`config.mk`:
```
export PLATFORM = ihp-sg13g2
export DESIGN_NAME = bram_log_reader
export DESIGN_NICKNAME = d
export VERILOG_FILES = /design/src/rtl/bram_log_reader.sv
export SDC_FILE = /design/constraint.sdc
export NUM_CORES = 1
export LEC_CHECK = 0
export BUFFER_PORTS_ARGS = -buffer_cell sg13g2_buf_2
export CAP_MARGIN = 20
export CORE_MARGIN = 22
export CORE_UTILIZATION = 50
export CTS_CLUSTER_DIAMETER = 40
export DETAILED_ROUTE_END_ITERATION = 12
export GPL_ROUTABILITY_DRIVEN = 0
export PLACE_DENSITY = 0.74
export SYNTH_ARGS = -nofsm -noshare
export SYNTH_HDL_FRONTEND = slang
export SYNTH_SLANG_ARGS = --single-unit
```
`constraint.sdc`:
```
create_clock -name Clk_CI -period 2.15 [get_ports Clk_CI]
set_input_delay 0.1075 -clock Clk_CI [delete_from_list [all_inputs] [get_ports Clk_CI]]
set_output_delay 0.1075 -clock Clk_CI [all_outputs]
set_load 0.05 [all_outputs]
```
`src/rtl/bram_log_reader.sv`:
```
// bram_log_reader: streams N logged AXI transaction entries out of a
// read-only BRAM (1-cycle read latency) through a 2-deep output FIFO with a
// valid/ready handshake. A read still in flight is presented directly at the
// FIFO head while the FIFO is empty, so the first beat appears two cycles
// after Start and a steady Ready gives one entry per cycle.
module bram_log_reader #(
  parameter int unsigned  AXI_ADDR_BITW     = 32,
  parameter int unsigned  AXI_ID_BITW       = 8,
  parameter int unsigned  AXI_LEN_BITW      = 8,
  parameter int unsigned  TIMESTAMP_BITW    = 32,
  parameter int unsigned  LOGGING_DATA_BITW = 96,
  parameter int unsigned  NUM_SER_BRAMS     = 12,
  localparam int unsigned ENTRY_MAX         = 1024 * NUM_SER_BRAMS,
  localparam int unsigned CNT_BITW          = $clog2(ENTRY_MAX)
) (
  input  logic                         Clk_CI,
  input  logic                         Rst_RBI,
  input  logic                         Start_SI,
  input  logic [CNT_BITW:0]            NumEntries_DI,
  input  logic                         Abort_SI,
  output logic                         Busy_SO,
  output logic                         Done_SO,
  output logic                         BramEn_SO,
  output logic [CNT_BITW-1:0]          BramAddr_DO,
  input  logic [LOGGING_DATA_BITW-1:0] BramRd_DI,
  output logic                         Valid_SO,
  input  logic                         Ready_SI,
  output logic [TIMESTAMP_BITW-1:0]    Timestamp_DO,
  output logic [AXI_ADDR_BITW-1:0]     AxiAddr_DO,
  output logic [AXI_ID_BITW-1:0]       AxiId_DO,
  output logic [AXI_LEN_BITW-1:0]      AxiLen_DO,
  output logic                         Last_SO
);

  localparam int unsigned NW = CNT_BITW + 1;

  typedef enum logic [1:0] {
    IDLE = 2'd0,
    READ = 2'd1,
    DONE = 2'd2
  } state_t;

  state_t                       state_q, state_d;
  logic [NW-1:0]                n_q, issue_q, pop_q;
  logic [NW-1:0]                n_clamp;
  logic                         pend_q;
  logic [1:0]                   fifo_cnt_q, fifo_cnt_d;
  logic                         fifo_rd_q;
  logic [LOGGING_DATA_BITW-1:0] fifo_mem [2];

  logic                         start_acc;
  logic                         head_valid;
  logic [LOGGING_DATA_BITW-1:0] head;
  logic                         pop;
  logic                         last_pop;
  logic                         issue;
  logic [2:0]                   occ;
  logic                         fifo_wr;
  logic                         fifo_adv;
  logic                         wr_idx;
  logic                         unused_bits;

  // Datapath control: clamp, head select, handshake, read-issue throttle
  always_comb begin
    n_clamp    = (NumEntries_DI > NW'(ENTRY_MAX)) ? NW'(ENTRY_MAX) : NumEntries_DI;
    start_acc  = (state_q == IDLE) && Start_SI && !Abort_SI;
    head_valid = (state_q == READ) && ((fifo_cnt_q != 2'd0) || pend_q);
    head       = (fifo_cnt_q != 2'd0) ? fifo_mem[fifo_rd_q] : BramRd_DI;
    pop        = head_valid && Ready_SI;
    last_pop   = pop && (pop_q == (n_q - NW'(1)));
    // Entries held plus in flight, minus the one leaving, must leave room
    occ        = 3'(fifo_cnt_q) + 3'(pend_q) - 3'(pop);
    issue      = (state_q == READ) && !Abort_SI && (issue_q < n_q) && (occ < 3'd2);
    // A returning read goes into the FIFO unless it is consumed straight away
    fifo_wr    = pend_q && !(pop && (fifo_cnt_q == 2'd0));
    fifo_adv   = pop && (fifo_cnt_q != 2'd0);
    wr_idx     = fifo_rd_q ^ fifo_cnt_q[0];
    fifo_cnt_d = fifo_cnt_q + 2'(fifo_wr) - 2'(fifo_adv);
  end

  assign unused_bits = ^head;

  // FSM state register
  always_ff @(posedge Clk_CI or negedge Rst_RBI) begin
    if (!Rst_RBI) begin
      state_q <= IDLE;
    end else begin
      state_q <= state_d;
    end
  end

  // FSM next-state logic
  always_comb begin
    state_d = state_q;
    case (state_q)
      IDLE: begin
        if (start_acc) begin
          state_d = (n_clamp == '0) ? DONE : READ;
        end
      end
      READ: begin
        if (Abort_SI) begin
          state_d = IDLE;
        end else if (last_pop) begin
          state_d = DONE;
        end
      end
      DONE:    state_d = IDLE;
      default: state_d = IDLE;
    endcase
  end

  // FSM outputs: status, BRAM port and decoded FIFO head
  always_comb begin
    Busy_SO      = (state_q != IDLE);
    Done_SO      = (state_q == DONE) && !Abort_SI;
    BramEn_SO    = issue;
    BramAddr_DO  = issue ? issue_q[CNT_BITW-1:0] : '0;
    Valid_SO     = head_valid;
    Last_SO      = head_valid && (pop_q == (n_q - NW'(1)));
    Timestamp_DO = '0;
    AxiAddr_DO   = '0;
    AxiId_DO     = '0;
    AxiLen_DO    = '0;
    if (head_valid) begin
      Timestamp_DO = head[0 +: TIMESTAMP_BITW];
      AxiAddr_DO   = head[32 +: AXI_ADDR_BITW];
      AxiId_DO     = head[64 +: AXI_ID_BITW];
      AxiLen_DO    = head[64 + AXI_ID_BITW +: AXI_LEN_BITW];
    end
  end

  // Counters, in-flight flag and FIFO pointers; abort or leaving READ flushes
  always_ff @(posedge Clk_CI or negedge Rst_RBI) begin
    if (!Rst_RBI) begin
      n_q        <= '0;
      issue_q    <= '0;
      pop_q      <= '0;
      pend_q     <= 1'b0;
      fifo_cnt_q <= 2'd0;
      fifo_rd_q  <= 1'b0;
    end else begin
      pend_q <= issue;
      if (start_acc) begin
        n_q        <= n_clamp;
        issue_q    <= '0;
        pop_q      <= '0;
        fifo_cnt_q <= 2'd0;
        fifo_rd_q  <= 1'b0;
      end else if ((state_q != READ) || Abort_SI) begin
        fifo_cnt_q <= 2'd0;
        fifo_rd_q  <= 1'b0;
      end else begin
        issue_q    <= issue_q + NW'(issue);
        pop_q      <= pop_q + NW'(pop);
        fifo_cnt_q <= fifo_cnt_d;
        if (fifo_adv) begin
          fifo_rd_q <= ~fifo_rd_q;
        end
      end
    end
  end

  // FIFO storage; contents are only observed while the count says valid
  always_ff @(posedge Clk_CI) begin
    if (fifo_wr) begin
      fifo_mem[wr_idx] <= BramRd_DI;
    end
  end

endmodule

```
==> results of run 1 <==
critical path: cells and delay by family, from the launching register on:
family,cells,cell delay (ps)
xor+xnor,1,130
buf+inv,1,140
flops,1,230
simple gates,6,1080
cell families after synthesis:
group	count (synthesis)
XOR/XNOR	30
other	1
AND/OR/NAND/NOR	344
AO/OA/AOI/OAI	166
buffers and inverters	134
multiplexers	244
flip-flops	210
area by class of cell:
cell class                      instances  share of cell area [%]
Clock buffer                           65                    9.63
Tie cell                              160                    4.16
Inverter                               34                   0.663
Clock inverter                         23                   0.618
Multi-Input combinational cell        784                    33.6
Sequential cell                       210                    36.9
Timing Repair Buffer                  394                    14.5
cell usage in the layout, fill, tap and decap left out, drive strengths merged, types with 4 or more instances in the layout:
cell	Yosys	routed
a22oi	17	17
nand3b	6	6
xor2	20	20
and2	14	14
a21oi	105	105
mux2	244	244
nor2b	12	12
dlygate4sd3	0	82
inv	34	57
and3	5	5
tiehi	1	160
a21o	4	4
or2	6	6
dfrbpq	210	210
nor4	9	9
nand2b	16	16
nand4	13	13
nand2	177	177
and4	5	5
xnor2	10	10
nor3	21	21
or3	4	4
buf	100	377
nor2	38	38
nand3	16	16
o21ai	37	37
power groups by stage:
stage	registers, uW	clock network, uW	logic, uW
floorplan	6770	0	1290
global placement	6860	0	1590
detailed placement	6910	0	1630
CTS	6870	5620	1730
global route	6940	5790	1940
finish	6870	5590	1760
per-stage QoR:
stage / setup TNS [ps] / instances / power (uW) / setup WS [ps] / utilization, %
6_report: 0 / 1670 / 14200 / 139 / 68.6
5_1_grt: -79.2 / 1670 / 14700 / -47.5 / 68.6
4_1_cts: 0 / 1650 / 14200 / 73.4 / 67.8
3_5_place_dp: 0 / 1494 / 8530 / 389 / 58.1
3_3_place_gp: 0 / 1494 / 8460 / 454 / 58.1
2_1_floorplan: 0 / 1288 / 8070 / 314 / -
sequential cells by signal (all words and copies together) (netlist names):
register	flops
fifo_mem	160
issue_q	15
pop_q	15
n_q	14
fifo_cnt_q	2
state_q	2
fifo_rd_q	1
pend_q	1
how the worst max path moves through the flow:
| stage | start | to | slack (ps) | cells past startpoint |
|---|---|---|---|---|
| floorplan | state_q[1] | issue_q[1] | 310 | 9 |
| global placement | pend_q | AxiLen_DO[1] | 450 | 7 |
| detailed placement | state_q[1] | fifo_mem[0][36] | 390 | 7 |
| CTS | n_q[1] | Last_SO | 70 | 8 |
| global route | n_q[0] | Last_SO | -50 | 10 |
| finish | n_q[0] | Last_SO | 140 | 8 |
metal layers:
layer	up-vias	GRT usage [%]	wire [um]
Metal5	-	0	0
Metal4	0	0.0287	794
Metal3	154	14.4	18900
Metal2	4323	23.9	24200
Metal1	4934	-	-
repair_timing:
| item | CTS | global route |
|---|---|---|
| setup buffers | 0 | 6 |
| endpoints found under the hold margin | 110 | 19 |
| setup endpoints to repair | 0 | 14 |
| hold buffers | 68 | 14 |
| gates resized for setup | 0 | 4 |
==> metrics.txt, run 1 <==
first-pass GRT wire length=67900 um; Internal=11600 uW; Crit-path slowest cell=nor4_2; RSZ-0062 raised after global routing=true; DP HPWL=32200 um; DRT Wirelength=43900 um; Final Setup Violations=0; global-route usage over all layers=9.32%; worst clock skew=17.6 ps; Num CTS Buffers=51; Yosys top cell by area=dfrbpq_1; clock sinks=210; routed via count=9411; max-cap violation count=0; FF-to-FF Start=state_q[1]; Post-Syn Area=0.0206 sq mm; TritonCTS clock tree=built; Seq pwr share=48.3%; TritonRoute pass-1 iters=4; Period Utilization, post-route=93.5%; drt via density=5.64; die span in y=247 um; Fillers=1831; r2r setup slk=430 ps; synthesized flop and latch total=210; Max rail drop VDD=6500 uV; Compound-Gate Fraction of Synth Area=7.62%; leakage=1.03 uW; sequential-to-total area share from yosys stat=49.9%; top_reg_cell synth=dfrbpq_1; crit-path max FO=6; Post-synth top cells=mux2_1, dfrbpq_1, nand2_1; Hold WS=25.1 ps; Cell Area, Placed=0.0236 sq mm; Layout area overhead=35.3%; CP startpoint kind=flop; core box area=0.0407 sq mm; Worst-path clk slew=20 ps; Comb power frac=12.4%; Mapped Cells=1129; Synth Warn #=1; Pwr Density=509 mW/mm^2; 1st-iter DRT viols=534; Hold Crit Start=BramRd_DI[13]; combinational family with the most area after synthesis=multiplexers; Slew Viols, Final=0; switching portion of total power=18.5%; HP Class=primary input to flop; synthesized area per cell=18.3 sq um; # DRC=0; crit-path cells=nor4_2 > nand3_1 > nand3b_1 > xnor2_1 > nor3_2 > and4_2 > and2_1 > buf_2; Netlist cell types=35; DIE AREA=0.0611 sq mm; Die W=247 um; Slew headroom=84.8%; CTS Buffer Depth=3; wire per inst=26.3 um; antenna cells=0; worst hold stages=2; htree depth=3; critical path's largest stage delay=240 ps; Critical Path RT=2040 ps; Initial Util=50.7%; WS Path Type=flop to primary output; Slew @ Worst Pin=381 ps; # IOs=215; proportion of layout cells with a drive suffix above 1=18.9%; most numerous cell in the Yosys netlist=mux2_1; multiplexer share of the synthesized area=21.5%; synth top area cells=dfrbpq_1, mux2_1, nand2_1, a21oi_1, buf_1; outcome=finished, final reports clean; FP Rows=53; max-fanout violation count=0; switching pwr=2630 uW; PortBufs=198; Tmin final=2010 ps; post-synth top area share=49.9%; nets=1751; Final Hold Fails=0; CP Capture Type=primary output; Arr. time, crit path=1900 ps; XOR/XNOR Fraction of Synth Area=2.11%; Clk network pwr share=39.3%; cell area after layout=0.0279 sq mm; gr ovfl total=0; simple-gate portion of the synthesized area=14.1%; n_taps=0; area of the multi-input gates=0.00937 sq mm; Clock Tree Root=buf_8; initial antenna violation count=0; reg2reg end=fifo_mem[1][44]; R2R depth=8; Reg area=0.0103 sq mm; largest net degree at the start of global routing=9; Hold Crit Endpoint=fifo_mem[1][13]; Worst-Skew Late Latency=320 ps; Routed Antenna Nets=0; vias in the first global route=9989; fmax=497 MHz
Power figures use the tool's default switching activity.
==> run 2, diff against run 1 <==
--- a/config.mk
+++ b/config.mk
@@ -8,11 +8,10 @@
 export BUFFER_PORTS_ARGS = -buffer_cell sg13g2_buf_2
 export CAP_MARGIN = 20
 export CORE_MARGIN = 22
-export CORE_UTILIZATION = 50
+export CORE_UTILIZATION = 28
 export CTS_CLUSTER_DIAMETER = 40
 export DETAILED_ROUTE_END_ITERATION = 12
 export GPL_ROUTABILITY_DRIVEN = 0
-export PLACE_DENSITY = 0.74
 export SYNTH_ARGS = -nofsm -noshare
 export SYNTH_HDL_FRONTEND = slang
 export SYNTH_SLANG_ARGS = --single-unit
==> constraint.sdc (replaced) <==
create_clock -name Clk_CI -period 1.9 [get_ports Clk_CI]
set_input_delay 0.095 -clock Clk_CI [delete_from_list [all_inputs] [get_ports Clk_CI]]
set_output_delay 0.095 -clock Clk_CI [all_outputs]
set_load 0.05 [all_outputs]
==> run 2 against run 1 <==
Via count rose by 0.14%; clock power rose by 29%; clock skew fell by 9.4 ps; utilization fell by 29 points; global-route usage fell by 3.3 points; largest cell class unchanged; highest routed layer unchanged.
==> metrics.txt, run 2 (synthesis results as in run 1) <==
R2R depth=10 (+2); Tmin final=1890 ps; n_taps=0 (unchanged); Period Utilization, post-route=99.4%; worst hold stages=3 (+1); commonest non-fill, non-tap cell in the layout=mux2_1; DRT Wirelength=46600 um (+6.1%); Clock Tree Root=buf_8; drt via density=5.44 (-3.4%); max-cap violation count=0 (unchanged); htree depth=3 (unchanged); Seq pwr share=45.5% (-2.8 points); Final Setup Violations=0 (unchanged); largest net degree at the start of global routing=9 (unchanged); nets=1804 (+3.0%); Max rail drop VDD=9370 uV (+44%); Worst-path clk slew=20 ps (about the same); Power, Total=17100 uW (+20%); commonest cells after routing, fill and taps aside=mux2_1, buf_2, dfrbpq_1; CTS Buffer Depth=3 (unchanged); Critical Path RT=1800 ps (-240 ps); Layout area overhead=41.0%; # IOs=215 (unchanged); Slew Viols, Final=0 (unchanged); crit-path cells=nor4_2 > nand3_1 > buf_2 > xor2_1 > mux2_1 > o21ai_1 > and4_2 > and2_1 > buf_8; antenna cells=0 (unchanged); Metal4 WL=482 um (-39%); leakage=2.96 uW (+190%); max-fanout violation count=0 (unchanged); wire per inst=26.9 um (+2.4%); CP startpoint kind=flop; Slew @ Worst Pin=365 ps (-16.9 ps); largest register by flop count=fifo_mem; TritonCTS clock tree=built; outcome=finished, final reports clean; Crit-path slowest cell=nor4_2; initial antenna violation count=0 (unchanged); Worst-Skew Late Latency=340 ps (+20 ps); Routed Antenna Nets=0 (unchanged); Arr. time, crit path=1790 ps (-110 ps); biggest regs=fifo_mem x160, issue_q x15, pop_q x15; clock sinks=210 (unchanged); fmax=529 MHz; crit-path max FO=5 (-1); first-pass GRT wire length=70600 um (+3.9%); FP Rows=71 (+34%); WS Path Type=flop to primary output; DIE AREA=0.0995 sq mm (+63%); highest routed layer=Metal4; core box area=0.0728 sq mm (+79%); worst clock skew=8.29 ps (-9.36 ps); Metal3 Routed Length=21500 um (+14%); critical path depth=9 (+1); cell area after layout=0.0291 sq mm (+4.2%); Comb power frac=12.1% (-0.3 points); 1st-iter DRT viols=361 (-32%); critical path's top delay family=simple AND/OR/NAND/NOR gates; RSZ-0062 raised after global routing=true; PortBufs=198 (unchanged); vias in the first global route=9928 (-0.61%); Internal=13900 uW (+20%); wl on Metal2=24600 um (+1.7%); switching pwr=3130 uW (+19%); switching portion of total power=18.4% (-0.11 points); global-route usage over all layers=6.07% (-3.3 points); Initial Util=28.3% (-22 points); proportion of layout cells with a drive suffix above 1=20.9% (+2.0 points); Die W=315 um (+28%); die span in y=315 um (+28%); CP Capture Type=primary output; gr ovfl total=0 (unchanged); HP Class=primary input to flop; Slew headroom=85.5% (+0.67 points); DP HPWL=34900 um (+8.4%); Pwr Density=586 mW/mm^2 (+15%); Cell Area, Placed=0.0238 sq mm (+0.68%); # DRC=0 (unchanged); Bufs and invs on worst path=2 (+1); routed via count=9424 (+0.14%); Clk network pwr share=42.4% (+3.1 points); Final Hold Fails=0 (unchanged); max reg flops=160 (unchanged); critical path's largest stage delay=240 ps (about the same); Num CTS Buffers=59 (+16%); TritonRoute pass-1 iters=4 (unchanged)
==> run 2: cell types whose count changed in the layout (fill, tap and decap cells not counted), moves of 3 or more <==
cell	previous run	this run
buf_4	4	7
buf_1	88	106
dfrbpq_2	0	8
buf_8	13	31
buf_16	53	58
dlygate4sd3_1	82	98
dfrbpq_1	210	202
nor3_2	1	7
nor3_1	20	14
==> run 2: final timing paths <==
path                                  start           to  slack (ps)
worst min-delay path               Abort_SI    fifo_rd_q          50
min in group asynchronous           Rst_RBI   issue_q[4]         380
worst max-delay path                 n_q[0]      Last_SO          10
max in group asynchronous           Rst_RBI     pop_q[9]         970
worst max register to register   state_q[1]   issue_q[8]         290
worst min register to register  issue_q[14]  issue_q[14]         290
==> run 2: per-layer routing <==
layer / up-vias / track usage, %
Metal5: - / 0
Metal4: 0 / 0.0389
Metal3: 101 / 9.98
Metal2: 4251 / 14.7
Metal1: 5072 / -
==> run 2: timing repair <==
| item | 4_1_cts | 5_1_grt |
|---|---|---|
| hold endpoints to repair | 181 | 0 |
| setup buffers | 7 | 12 |
| resized for setup | 12 | 42 |
| hold buffers | 98 | 0 |
| pin swaps | 5 | 14 |
| setup endpoints to repair | 17 | 79 |
==> run 2: area by class of cell <==
cell class | instances | area (sq um)
clock inverters | 24 | 172
repair buffers | 439 | 4670
flip-flops and latches | 210 | 10300
inverters | 34 | 189
multi-input cells | 784 | 9440
tie cells | 160 | 1160
fillers | 4395 | 43700
clock buffers | 80 | 3150
==> run 2: power by group through the flow <==
stage	clock network (uW)	logic [uW]	registers [uW]
global placement	0	1850	7760
global route	7520	2250	7840
detailed placement	0	1860	7810
CTS	7300	2030	7770
floorplan	0	1460	7670
finish	7230	2060	7760
==> run 2: worst reg2reg max path: stages (launching register included) <==
cell,delay (ps)
dfrbpq_1,220
nand3b_1,170
o21ai_1,70
nand4_1,100
buf_2,110
buf_1,90
nor4_2,260
buf_1,210
nand3_1,100
o21ai_1,100
a21oi_1,70
==> run 2: per-stage QoR <==
| stage | utilization, % | setup TNS [ps] | worst slack [ps] | instances | hold slack (ps) |
|---|---|---|---|---|---|
| after floorplan | - | 0 | 63.9 | 1288 | 192 |
| after global placement | 32.7 | 0 | 254 | 1510 | 282 |
| after detailed placement | 32.7 | 0 | 212 | 1510 | 287 |
| after CTS | 39.6 | 0 | 3.10 | 1719 | 20.8 |
| after global routing | 40.0 | -159 | -152 | 1731 | 33.0 |
| final | 40.0 | 0 | 11.0 | 1731 | 49.4 |
